**config.mk**
```make
export PLATFORM = asap7
export DESIGN_NAME = instr_fetch_unit
export DESIGN_NICKNAME = d
export VERILOG_FILES = /design/src/rtl/instr_fetch_unit.sv
export SDC_FILE = /design/constraint.sdc
export NUM_CORES = 1
export LEC_CHECK = 0
export ABC_AREA = 0
export BUFFER_PORTS_ARGS = -buffer_cell BUFx2_ASAP7_75t_R
export CELL_PAD_IN_SITES_DETAIL_PLACEMENT = 1
export CELL_PAD_IN_SITES_GLOBAL_PLACEMENT = 2
export CORE_ASPECT_RATIO = 1.4
export CORE_MARGIN = 1.5
export CORE_UTILIZATION = 38
export CORNER = TC
export CTS_BUF_LIST = BUFx4_ASAP7_75t_R BUFx8_ASAP7_75t_R
export DETAILED_ROUTE_END_ITERATION = 10
export PLACE_DENSITY = 0.95
export SLEW_MARGIN = 20
export SYNTH_ARGS = -nofsm -noshare
export SYNTH_HDL_FRONTEND = slang
export SYNTH_SLANG_ARGS = --single-unit
```
**constraint.sdc**
```tcl
# times in ps, capacitances in fF
create_clock -name clk -period 737 [get_ports clk]
set_input_delay 36.85 -clock clk [delete_from_list [all_inputs] [get_ports clk]]
set_output_delay 36.85 -clock clk [all_outputs]
set_load 5 [all_outputs]
```
**src/rtl/instr_fetch_unit.sv**
```systemverilog
// Instruction fetch stage: issues one imem read at a time, buffers {pc, instr, fault} toward decode, drives pc_next.
// Optional macro IFU_PERF_CNT_EN adds perf_fetched / perf_stall counters.
module instr_fetch_unit #(
    parameter int          FIFO_DEPTH = 2,
    parameter int unsigned PC_STEP    = 4
) (
    input  logic        clk,
    input  logic        reset,
    input  logic [63:0] pc_curr,
    output logic [63:0] pc_next,
    input  logic        redirect_valid,
    input  logic [63:0] redirect_pc,
    output logic        imem_req_valid,
    input  logic        imem_req_ready,
    output logic [63:0] imem_req_addr,
    input  logic        imem_rsp_valid,
    input  logic [31:0] imem_rsp_data,
    input  logic        imem_rsp_err,
    output logic        if_valid,
    input  logic        if_ready,
    output logic [31:0] if_instr,
    output logic [63:0] if_pc,
    output logic        if_fault,
    output logic [1:0]  dbg_state,
    output logic        dbg_rsp_unexpected
`ifdef IFU_PERF_CNT_EN
    ,
    output logic [63:0] perf_fetched,
    output logic [63:0] perf_stall
`endif
);
    localparam int AW = $clog2(FIFO_DEPTH);
    localparam int CW = AW + 1;

    typedef enum logic [1:0] {
        S_IDLE  = 2'd0,
        S_WAIT  = 2'd1,
        S_DRAIN = 2'd2,
        S_HALT  = 2'd3
    } state_t;

    state_t        state, state_nxt;
    logic [63:0]   req_pc;
    logic [63:0]   fifo_pc    [FIFO_DEPTH];
    logic [31:0]   fifo_instr [FIFO_DEPTH];
    logic          fifo_fault [FIFO_DEPTH];
    logic [AW-1:0] wr_ptr, rd_ptr;
    logic [CW-1:0] count;

    logic        has_space, aligned, req_fire, rsp_keep, mis_push, push, pop;
    logic [63:0] push_pc;
    logic [31:0] push_instr;
    logic        push_fault;

    // Handshakes: a transfer happens on a cycle where valid & ready are both high at the rising edge;
    // valid never depends combinationally on the same channel's ready, and the response channel has no ready.
    assign has_space = count < CW'(FIFO_DEPTH);
    assign aligned   = (pc_curr[1:0] == 2'b00);
    assign req_fire  = imem_req_valid & imem_req_ready;
    assign rsp_keep  = (state == S_WAIT) & imem_rsp_valid & ~redirect_valid;
    assign mis_push  = (state == S_IDLE) & ~redirect_valid & ~aligned & has_space;
    assign push      = rsp_keep | mis_push;
    assign pop       = if_valid & if_ready;

    assign push_pc    = rsp_keep ? req_pc : pc_curr;
    assign push_instr = rsp_keep ? imem_rsp_data : 32'h0;
    assign push_fault = rsp_keep ? imem_rsp_err : 1'b1;

    always_ff @(posedge clk or posedge reset) begin
        if (reset) begin
            state  <= S_IDLE;
            req_pc <= '0;
        end else begin
            state <= state_nxt;
            if (req_fire) req_pc <= pc_curr;
        end
    end

    // A redirect always wins; a response that coincides with it is dropped.
    always_comb begin
        state_nxt = state;
        if (redirect_valid) begin
            case (state)
                S_WAIT, S_DRAIN: state_nxt = imem_rsp_valid ? S_IDLE : S_DRAIN;
                default:         state_nxt = S_IDLE;
            endcase
        end else begin
            case (state)
                S_IDLE: begin
                    if (req_fire)      state_nxt = S_WAIT;
                    else if (mis_push) state_nxt = S_HALT;
                end
                S_WAIT:  if (imem_rsp_valid) state_nxt = imem_rsp_err ? S_HALT : S_IDLE;
                S_DRAIN: if (imem_rsp_valid) state_nxt = S_IDLE;
                default: state_nxt = state;
            endcase
        end
    end

    always_comb begin
        imem_req_valid     = ~reset & (state == S_IDLE) & ~redirect_valid & aligned & has_space;
        imem_req_addr      = pc_curr;
        dbg_state          = state;
        dbg_rsp_unexpected = imem_rsp_valid & ((state == S_IDLE) | (state == S_HALT));
        if (reset)               pc_next = pc_curr;
        else if (redirect_valid) pc_next = redirect_pc;
        else if (req_fire)       pc_next = pc_curr + 64'(PC_STEP);
        else                     pc_next = pc_curr;
    end

    always_ff @(posedge clk or posedge reset) begin
        if (reset) begin
            count  <= '0;
            wr_ptr <= '0;
            rd_ptr <= '0;
        end else if (redirect_valid) begin
            count  <= '0;
            wr_ptr <= '0;
            rd_ptr <= '0;
        end else begin
            if (push) wr_ptr <= wr_ptr + AW'(1);
            if (pop)  rd_ptr <= rd_ptr + AW'(1);
            count <= count + CW'(push) - CW'(pop);
        end
    end

    always_ff @(posedge clk) begin
        if (push) begin
            fifo_pc[wr_ptr]    <= push_pc;
            fifo_instr[wr_ptr] <= push_instr;
            fifo_fault[wr_ptr] <= push_fault;
        end
    end

    // Head fields are forced to zero while empty so decode never sees stale storage.
    assign if_valid = (count != '0);
    assign if_instr = if_valid ? fifo_instr[rd_ptr] : 32'h0;
    assign if_pc    = if_valid ? fifo_pc[rd_ptr]    : 64'h0;
    assign if_fault = if_valid ? fifo_fault[rd_ptr] : 1'b0;

`ifdef IFU_PERF_CNT_EN
    logic stall_cycle;
    assign stall_cycle = (state == S_IDLE) & ~redirect_valid &
                         (~has_space | (aligned & ~imem_req_ready));

    always_ff @(posedge clk or posedge reset) begin
        if (reset) begin
            perf_fetched <= '0;
            perf_stall   <= '0;
        end else begin
            if (push & ~push_fault) perf_fetched <= perf_fetched + 64'd1;
            if (stall_cycle)        perf_stall   <= perf_stall + 64'd1;
        end
    end
`endif
endmodule

```
=== Word level (Yosys, flattened, before mapping) ===
Memories as Yosys holds them, arrays and structs flattened.
Cells that the tools add are included.

* Memories kept: 3
* Flip-flop bits (word level): 70
* Bits in writable memories: 194
* Input bits: 167
* Output and inout bits: 230
* Logic and storage cells: 70

* Add/subtract/negate cells: 5
* Bitwise logic cells: 17
* Eq/ne operators: 6
* Reduce and logical (&&, ||, !) cells: 8
* Magnitude comparators: 1
* Muxes and demuxes: 25

{| class="wikitable"
|+ Memory list
! memory !! words !! width !! read ports !! clocked after Yosys merged registers in !! wr ports !! line !! source
|-
| fifo_pc || 2 || 64 || 1 || 0 || 1 || 44 || <nowiki>logic [63:0] fifo_pc [FIFO_DEPTH];</nowiki>
|-
| fifo_instr || 2 || 32 || 1 || 0 || 1 || 45 || <nowiki>logic [31:0] fifo_instr [FIFO_DEPTH];</nowiki>
|-
| fifo_fault || 2 || 1 || 1 || 0 || 1 || 46 || <nowiki>logic fifo_fault [FIFO_DEPTH];</nowiki>
|}

{| class="wikitable"
|+ Operators by type and width
! cell !! number
|-
| two-way mux 64 bit || 5
|-
| adder 64 x 3 -> 64 bit (second input constant) || 1
|-
| two-way mux 32 bit || 2
|-
| two-way mux 2 bit || 9
|-
| AND 1 bit || 12
|-
| two-way mux 1 bit || 8
|-
| inequality test 3 bit (second input constant) || 2
|-
| one-hot mux 2 bit (3 select lines) || 1
|-
| nonzero test 2 bit || 3
|-
| equality test 2 bit (second input constant) || 2
|-
| logical NOT 2 bit || 2
|-
| inequality test 4 bit (second input constant) || 1
|-
| AND reduction 4 bit || 1
|-
| nonzero test 4 bit || 1
|-
| NOT 1 bit || 3
|-
| adder 1 bit (second input constant) || 2
|-
| adder 2 x 1 -> 2 bit || 1
|-
| equality test 2 x 1 -> 1 bit (second input constant) || 1
|-
| less-than comparator 2 bit (second input constant) || 1
|-
| bitwise OR 1 bit || 2
|-
| OR reduction 2 bit || 1
|-
| subtractor 2 x 1 -> 2 bit || 1
|}

=== Depth between registers and ports, before layout ===
Gate-level depths: netlist (run 1).

* Depth in word-level cells: 9
* Depth in mapped cells: 9
* Mapped depth without buffers: 6

=== Least setup slack after synthesis (run 1) ===
No wires, ideal clock.

* Path kind: input to output
* From: in reset
* To: out pc_next[43]
* Cell stages on the path: 5
* Setup slack: 373.2 ps
* Data required time: 700.2 ps
* Arrival: 327.0 ps
* Path buffers: 3
* Path through: BUFx6f INVx3 BUFx2 BUFx2 AOI211x1

* Longest elaborated chain between the ends: 9

{| class="wikitable"
|+ RTL lines
! item !! line !! source
|-
| from (decl) || 8 || <nowiki>input logic reset,</nowiki>
|-
| NOT 1 bit || 101 || <nowiki>imem_req_valid = ~reset & (state == S_IDLE) & ~redirect_valid & aligned & has_space;</nowiki>
|-
| AND 1 bit (4 in a row) || 101 ||
|-
| AND 1 bit || 59 || <nowiki>assign req_fire = imem_req_valid & imem_req_ready;</nowiki>
|-
| two-way mux 64 bit || 107 || <nowiki>else if (req_fire) pc_next = pc_curr + 64'(PC_STEP);</nowiki>
|-
| two-way mux 64 bit || 106 || <nowiki>else if (redirect_valid) pc_next = redirect_pc;</nowiki>
|-
| two-way mux 64 bit * || 105 || <nowiki>if (reset) pc_next = pc_curr;</nowiki>
|-
| to (decl) || 10 || <nowiki>output logic [63:0] pc_next,</nowiki>
|}

Every way passes the cells marked *; elsewhere a longest branch is shown, timed or not.

=== Worst setup path after layout (run 1) ===
* From: in redirect_valid
* To: out pc_next[60]

* Longest elaborated chain between the ends: 8

{| class="wikitable"
|+ RTL lines
! item !! line !! source
|-
| from (decl) || 11 || <nowiki>input logic redirect_valid,</nowiki>
|-
| NOT 1 bit || 101 ||
|-
| AND 1 bit (3 in a row) || 101 ||
|-
| AND 1 bit || 59 ||
|-
| two-way mux 64 bit || 107 ||
|-
| two-way mux 64 bit * || 106 ||
|-
| two-way mux 64 bit * || 105 ||
|}

Marked as above.

==> qor.csv, run 1 <==
metric;value;unit
CTS tree;built;
H-tree Lvls;1;
skew final;5.47;ps
Nets;2522;
library cells used by synthesis;43;
hold endpoint;req_pc[2];
Req. time, crit path;700;ps
clock sinks;264;
final core occ;0.459;
crit path cell chain;BUFx3, BUFx3, NOR2x1, BUFx6f, BUFx6f, AND5x1, AND4x1, OR4x1, BUFx2;
ANT nets after route;0;
Die Y-Extent;32.2;um
largest net degree at the start of global routing;147;
first-pass GRT wire length;11.3;mm
R2R Path End;fifo_pc[1][48];
HP Start;pc_curr[2];
Iteration-0 DRC Markers;515;
crit path time final;571;ps
outcome;finished clean;
Place WS;156;ps
WHS Path Cells;4;
highest metal used;M5;
post-synthesis adder-cell area fraction;0.000567;
num rows;107;
Layout area overhead;19.3;%
FF-to-FF setup slack;256;ps
final hold violation count;0;
hold slack;5.36;ps
asr flop ratio synth;0.265;
WL/cell;2.97;um
layout cell share with drive strength beyond 1;0.421;
Detailed Route WL;7.71;mm
worst slew pin tran;261;ps
CTS root buffer;BUFx8;
crit path max-delay cell type;BUFx3;
post-layout worst setup margin;166;ps
initial core utilization;0.385;
Yosys reg bits;264;
Num CTS Buffers;31;
yosys warns;1;
wire length on M2;2.72;mm
WP data arrival;534;ps
clk buf depth;3;
diodes inserted;0;
drc violations;0;
syn_area_per_cell;0.122;um2
Final setup viols;0;
hold buffer count at cts;166;
Max Cap Viol;0;
IO Count;397;
fin crit share;0.774;
Post-Synthesis Cell Area;231;um2
post-synthesis sequential area ratio;0.359;
die area;768;um2
largest family of logic cells by synthesized area;compound AO/OA/AOI/OAI gates;
Highest Clock Rate;1750;MHz
drt pass-1 iters;4;
Slew Limit Fails;0;
pwr/cell area;7850;nW/um2
CP Launch Type;primary input;
total track usage;0.115;
M3 WL;3.83;mm
GPL Wtd Cong;0.562;
Setup CP Type;primary input to output port;
Post-CTS Setup Bufs;0;
Fin Setup TNS;0;ps
via count;20193;
reg2reg start;dbg_state[0];
core area;601;um2
Worst Reg-to-Reg Cells;8;
input/output buffers;396;
Placed Cells incl. Taps;2360;
Resized Gates After CTS;0;
Mapped Cells;1892;
Worst-path clk slew;15;ps
fillcell total;4152;
RSZ-0062 raised after global routing;no;
M4 WL;859;um
xor/xnor share of the synthesized area;0.00561;
Die W;23.9;um
Relative slew margins;0.186;
worst skew pair latency;86;ps
Hold Path Class;primary input to flop;
Crit. End Element;output port;
Leakage;0.232;uW
DPL Wire Length;5.25;mm
Compound-Gate Fraction of Synth Area;0.275;
Congestion Overflow GR;0;
Non-Filler Instances;2592;
Synth Flop Type;DFFHQNx1;
CP max stage delay;102;ps
vias per std cell;7.79;
Simple-Gate Fraction of Synth Area;0.246;
number of global-route vias before repair;19140;
CP Max Fanout;64;
VDD IR max;3.03;mV
==> cells in the mapped netlist, types with 5 or more instances <==
cell type      n  area, um2
XNOR2x2        5      0.802
OR4x1          7      0.714
AOI211x1      18       3.15
AOI22x1       17       2.48
OA21x2        97       9.90
BUFx3         26       2.27
DFFASRHQNx1   70       26.5
BUFx2        193       14.1
AND4x2         6      0.700
AO32x1        41       4.78
AND2x2        97       8.49
AND5x1        23       2.68
BUFx6f         8       1.17
INVx1        192       8.40
NAND2x1      174       15.2
AND4x1        70       7.14
AOI21x1       14       1.63
DFFHQNx1     194       56.6
OA211x2      101       11.8
AND3x1        51       4.46
OA22x2        25       3.65
OR3x1         23       2.01
AO21x1       210       18.4
AO22x1        49       6.43
NOR2x1       141       12.3
==> kinds of logic after synthesis <==
group           after synthesis
other cells                   1
compound gates              582
buf+inv                     424
simple gates                612
xor+xnor                      8
fa+ha+maj                     1
flops                       264
==> worst max-delay path by stage <==
stage	to	from	depth (start not counted)	slack (ps)
2_1_floorplan	pc_next[43]	reset	5	373
3_3_place_gp	pc_next[60]	redirect_valid	7	167
3_5_place_dp	pc_next[49]	redirect_valid	7	156
4_1_cts	pc_next[49]	redirect_valid	7	155
5_1_grt	pc_next[19]	dbg_state[1]	7	155
6_report	pc_next[60]	redirect_valid	9	166
==> where the power goes <==
part,switching [uW],internal [uW]
Sequential,135,800
Combinational,471,413
Clock,157,192
==> worst max-delay path, delay by kind of cell <==
family	cells	cell delay, ps
buffers and inverters	5	243
and+or+nand+nor	4	179
==> per-stage QoR <==
step                cell area [um2]  power, uW
global placement                254       1770
detailed placement              254       1800
global route                    276       2240
floorplan                       234       1650
finish                          276       2170
CTS                             274       2150
==> layout by cell type (no fill, tap or decap), drive strengths merged <==
master     count
OAI21          3
AOI211        18
AND5          26
OA22          25
AO22          49
TIEHI         70
AO222          3
OR2            4
OR4            7
NAND2        174
MAJ            1
AO21         210
INV          205
AOI21         14
AOI22         17
AO221          1
NAND3          2
AND2          98
DFFHQN       194
OAI22          3
NOR3           3
AO32          41
AND3          54
XNOR2          5
OA21          97
OA211        101
OR3           27
AND4          76
XOR2           3
DFFASRHQN     70
BUF          636
NOR2         141
==> flip-flops by register name, indices dropped and copies added (netlist names) <==
name and flops:
count 2, dbg_state 2, fifo_fault 2, fifo_instr 64
fifo_pc 128, rd_ptr 1, req_pc 64, wr_ptr 1
==> final cells by class <==
| class | count | area [um2] | share of cell area |
|---|---|---|---|
| Inverter | 196 | 8.70 | 0.0315 |
| Multi-Input combinational cell | 1203 | 122 | 0.442 |
| Sequential cell | 264 | 83.1 | 0.301 |
| Clock buffer | 47 | 7.35 | 0.0266 |
| Tie cell | 70 | 3.06 | 0.0111 |
| Clock inverter | 9 | 0.554 | 0.00201 |
| Timing Repair Buffer | 589 | 45.0 | 0.163 |
| Tap cell | 214 | 6.24 | 0.0226 |
==> routing by layer <==
| metal | up-vias | track usage |
|---|---|---|
| M7 | - | 0 |
| M6 | 0 | 0 |
| M5 | 0 | 0.0270 |
| M4 | 238 | 0.0403 |
| M3 | 1336 | 0.245 |
| M2 | 11274 | 0.245 |
| M1 | 7345 | - |
Note: power is estimated with default switching activity, not from simulation.
==> inputs of run 2 (changes only) <==
- CORE_UTILIZATION: 38 -> 36
- clock period: 737 -> 550 ps (I/O delays scaled with it)
==> run 2 against run 1 <==
Cell area grew 2.2%. Worst setup slack lost 150 ps. Die area grew 4.9%. Total power grew 39%. Register-to-register slack lost 160 ps. Routed wire length grew 6.7%. Critical path type is now flop to output port.
==> qor.csv, run 2 (synthesis gave the netlist of run 1 again) <==
metric;value;unit
diodes inserted;0;
total power;3010;uW
DPL Wire Length;5.47;mm
Final setup viols;0;
skew final;6.15;ps
Worst-path clk slew;16;ps
CP delay by family, top;simple AND/OR/NAND/NOR gates;
IO Count;397;
Post-CTS Setup Bufs;0;
Highest Clock Rate;1880;MHz
CTS root buffer;BUFx8;
Hold Path Class;primary input to flop;
CP Max Fanout;17;
clk buf depth;3;
total track usage;0.117;
input/output buffers;396;
worst skew pair latency;84;ps
worst slew pin tran;208;ps
core area;635;um2
final core occ;0.444;
vias per std cell;7.82;
crit path cell chain;AND4x1, AND4x2, AND3x1, AOI211x1, AOI211x1, BUFx2;
crit path buf inv count;1;
drt pass-1 iters;5;
Max Cap Viol;0;
largest register by flop count;fifo_pc;
Die Y-Extent;33.0;um
Place WS;98.2;ps
WP data arrival;504;ps
post-layout worst setup margin;18.8;ps
first-pass GRT wire length;11.8;mm
Comb power frac;0.406;
Sequential Power Share;0.417;
layout cell share with drive strength beyond 1;0.437;
Nets;2586;
outcome;finished clean;
Congestion Overflow GR;0;
RSZ-0062 raised after global routing;no;
Slew Limit Fails;0;
via count;20832;
VDD IR max;5.74;mV
H-tree Lvls;2;
Pint;1960;uW
Iteration-0 DRC Markers;397;
num rows;110;
fin crit share;0.966;
drc violations;0;
Crit. End Element;output port;
Setup CP Type;flop to output port;
crit path time final;531;ps
Num CTS Buffers;34;
WL/cell;3.09;um
Layout area overhead;21.9;%
Leakage;0.240;uW
CP max stage delay;92;ps
commonest cells after routing, fill and taps aside;BUFx2, AO21x1, DFFHQNx1;
Die W;24.4;um
initial core utilization;0.364;
CTS tree;built;
pwr/cell area;10700;nW/um2
die area;806;um2
CP Launch Type;flop;
GPL Wtd Cong;0.567;
crit path max-delay cell type;DFFASRHQNx1;
largest net degree at the start of global routing;144;
clock sinks;264;
sw frac;0.348;
final hold violation count;0;
FF-to-FF setup slack;97;ps
cell mode on critical path;AOI211x1;
Psw;1050;uW
fillcell total;4218;
Relative slew margins;0.350;
clock share of power;0.177;
ANT nets after route;0;
Detailed Route WL;8.22;mm
Largest regs;fifo_pc: 128 flops, fifo_instr: 64 flops, req_pc: 64 flops;
commonest non-fill, non-tap cell in the layout;BUFx2;
Largest register FFs;128;
Req. time, crit path;523;ps
Fin Setup TNS;0;ps
hold slack;4.28;ps
number of global-route vias before repair;19756;
## run 2: metal layers
layer,vias to the layer above,global-route usage,wire length (um)
M4,262,0.0466,1030
M2,11553,0.245,2790
M6,0,0,0
M1,7475,-,-
M7,-,0,0
M3,1542,0.249,4080
M5,0,0.0292,326
## run 2: final timing paths
check	start	end	cells after the start
worst max-delay path	dbg_state[1]	pc_next[47]	6
min in group asynchronous	reset	req_pc[42]	3
worst max register to register	dbg_state[1]	fifo_instr[1][29]	7
worst min register to register	fifo_fault[1]	fifo_fault[1]	1
max in group asynchronous	reset	req_pc[14]	3
worst min-delay path	imem_req_ready	req_pc[0]	3
## run 2: layout make-up
type	instances	area, um2	share of cell area
Clock buffer	56	9.07	0.0321
Clock inverter	5	0.379	0.00134
Inverter	196	8.70	0.0309
Multi-Input combinational cell	1203	122	0.432
Sequential cell	264	83.1	0.295
Tap cell	220	6.42	0.0227
Tie cell	70	3.06	0.0109
Timing Repair Buffer	650	49.5	0.175
## run 2: power groups by stage
stage,Clock (uW),Combinational (uW),Sequential [uW]
6_report,534,1220,1260
5_1_grt,557,1280,1270
4_1_cts,535,1200,1250
3_5_place_dp,0,1140,1270
3_3_place_gp,0,1120,1260
2_1_floorplan,0,969,1250
## run 2: per-stage QoR
| stage | std cells | cell area [um2] |
|---|---|---|
| finish | 2664 | 282 |
| detailed placement | 2375 | 255 |
| global route | 2664 | 282 |
| CTS | 2661 | 281 |
| floorplan | 1961 | 234 |
| global placement | 2375 | 255 |
## run 2: tightest hold or removal path: cells and delay by family
kind,cells,cell delay [ps]
simple gates,2,55
buf+inv,1,17
## run 2: timing repair
| item | in CTS | in global routing |
|---|---|---|
| resized for setup | 0 | 0 |
| hold buffers | 225 | 0 |
| hold endpoints to repair | 161 | 0 |
==> inputs of run 3 (changes only) <==
- REMOVE_ABC_BUFFERS: default -> 1
==> run 3 against run 2 <==
Global-route usage is 0.12 points lower. Routed wire length is 1.2% lower. Hold slack better by 2.9 ps. Clock power is 6.4% lower. First-iteration DRC count is 8.8% lower. Total power is 1.2% lower. Count of clock-buffer cells in the layout is 1 lower.
==> qor.csv, run 3 (synthesis gave the netlist of run 1 again) <==
metric;value;unit
outcome;finished clean;
fillcell total;4288;
hold slack;7.19;ps
Largest regs;fifo_pc: 128 flops, fifo_instr: 64 flops, req_pc: 64 flops;
Most Used Layer, Global Route;M3;
skew final;5.88;ps
Relative slew margins;0.241;
CP Launch Type;flop;
Multi-input gate area;122;um2
core area;635;um2
diodes inserted;0;
WL/cell;3.01;um
Non-Filler Instances;2701;
Iteration-0 DRC Markers;362;
Leakage;0.239;uW
DPL Wire Length;5.40;mm
Congestion Overflow GR;0;
CP Max Fanout;17;
num rows;110;
input/output buffers;396;
Place WS;102;ps
GPL Wtd Cong;0.569;
Hold Path Class;primary input to flop;
first-pass GRT wire length;11.8;mm
Worst-path clk slew;16;ps
final core occ;0.446;
Final setup viols;0;
Layout area overhead;22.5;%
CTS root buffer;BUFx8;
initial core utilization;0.364;
GR Util M2;0.244;
die area;806;um2
drt pass-1 iters;4;
post-layout worst setup margin;26.5;ps
Post-CTS Setup Bufs;0;
CTS tree;built;
largest net degree at the start of global routing;92;
layout cell share with drive strength beyond 1;0.445;
Setup CP Type;flop to output port;
fin crit share;0.952;
Nets;2624;
M4 GRT Util;0.0473;
crit path time final;523;ps
Slew Limit Fails;0;
commonest non-fill, non-tap cell in the layout;BUFx2;
vias per std cell;7.76;
register area;83.1;um2
number of global-route vias before repair;19631;
ANT nets after route;0;
final hold violation count;0;
RSZ-0062 raised after global routing;no;
pwr/cell area;10500;nW/um2
Placed Cells incl. Taps;2383;
Resized Gates After CTS;0;
Die Y-Extent;33.0;um
Max Cap Viol;0;
largest register by flop count;fifo_pc;
worst skew pair latency;88;ps
Die W;24.4;um
IO Count;397;
Highest Clock Rate;1910;MHz
VDD IR max;3.97;mV
Num CTS Buffers;31;
H-tree Lvls;1;
via count;20959;
total power;2980;uW
clk buf depth;3;
clock sinks;264;
Crit. End Element;output port;
WP data arrival;496;ps
commonest cells after routing, fill and taps aside;BUFx2, AO21x1, DFFHQNx1;
Largest register FFs;128;
Req. time, crit path;523;ps
Detailed Route WL;8.12;mm
GR Layer Usage M3;0.246;
worst slew pin tran;243;ps
total track usage;0.116;
drc violations;0;
run 3: cell count changes in the layout (fill, tap and decap cells not counted), sizes merged:
cell | before | now
BUF | 706 | 746
INV | 201 | 198
run 3: timing repair:
action,4_1_cts,5_1_grt
hold buffers,261,0
hold endpoints to repair,201,0
setup endpoints to repair,0,0
run 3: worst max-delay path: stages (launching register included):
cell	delay, ps
DFFASRHQNx1	91
AND4x1	56
AND4x2	76
AND3x1	75
AOI211x1	32
OR3x2	40
BUFx2	28
run 3: power by group:
group | internal (uW) | switching (uW) | total, uW
Clock | 291 | 210 | 500
Sequential | 1070 | 184 | 1260
Combinational | 573 | 646 | 1220
run 3: cell type report:
class | instances | area share
tie cells | 70 | 0.0108
flip-flops and latches | 264 | 0.293
multi-input cells | 1203 | 0.430
well taps | 220 | 0.0226
clock buffers | 55 | 0.0298
repair buffers | 691 | 0.182
clock inverters | 2 | 0.000514
inverters | 196 | 0.0307
run 3: metal layers:
| metal | wire, um | up-vias |
|---|---|---|
| M7 | 0 | - |
| M4 | 1060 | 252 |
| M1 | - | 7552 |
| M6 | 0 | 0 |
| M5 | 276 | 0 |
| M3 | 3990 | 1526 |
| M2 | 2790 | 11629 |
run 3: worst paths after layout:
kind,startpoint,endpoint,slack (ps),cells after the start
max reg2reg,dbg_state[0],fifo_instr[1][29],108,8
max,dbg_state[1],pc_next[59],27,6
max in group asynchronous,reset,req_pc[30],396,4
min in group asynchronous,reset,req_pc[45],10,3
min,pc_curr[63],req_pc[63],7,4
min reg2reg,fifo_fault[1],fifo_fault[1],54,1
run 3: stage by stage:
step / TNS (ps) / cell area, um2
after floorplan: -62422 / 217
after CTS: 0 / 283
after detailed placement: 0 / 256
after global placement: 0 / 256
after global routing: 0 / 283
final: 0 / 283
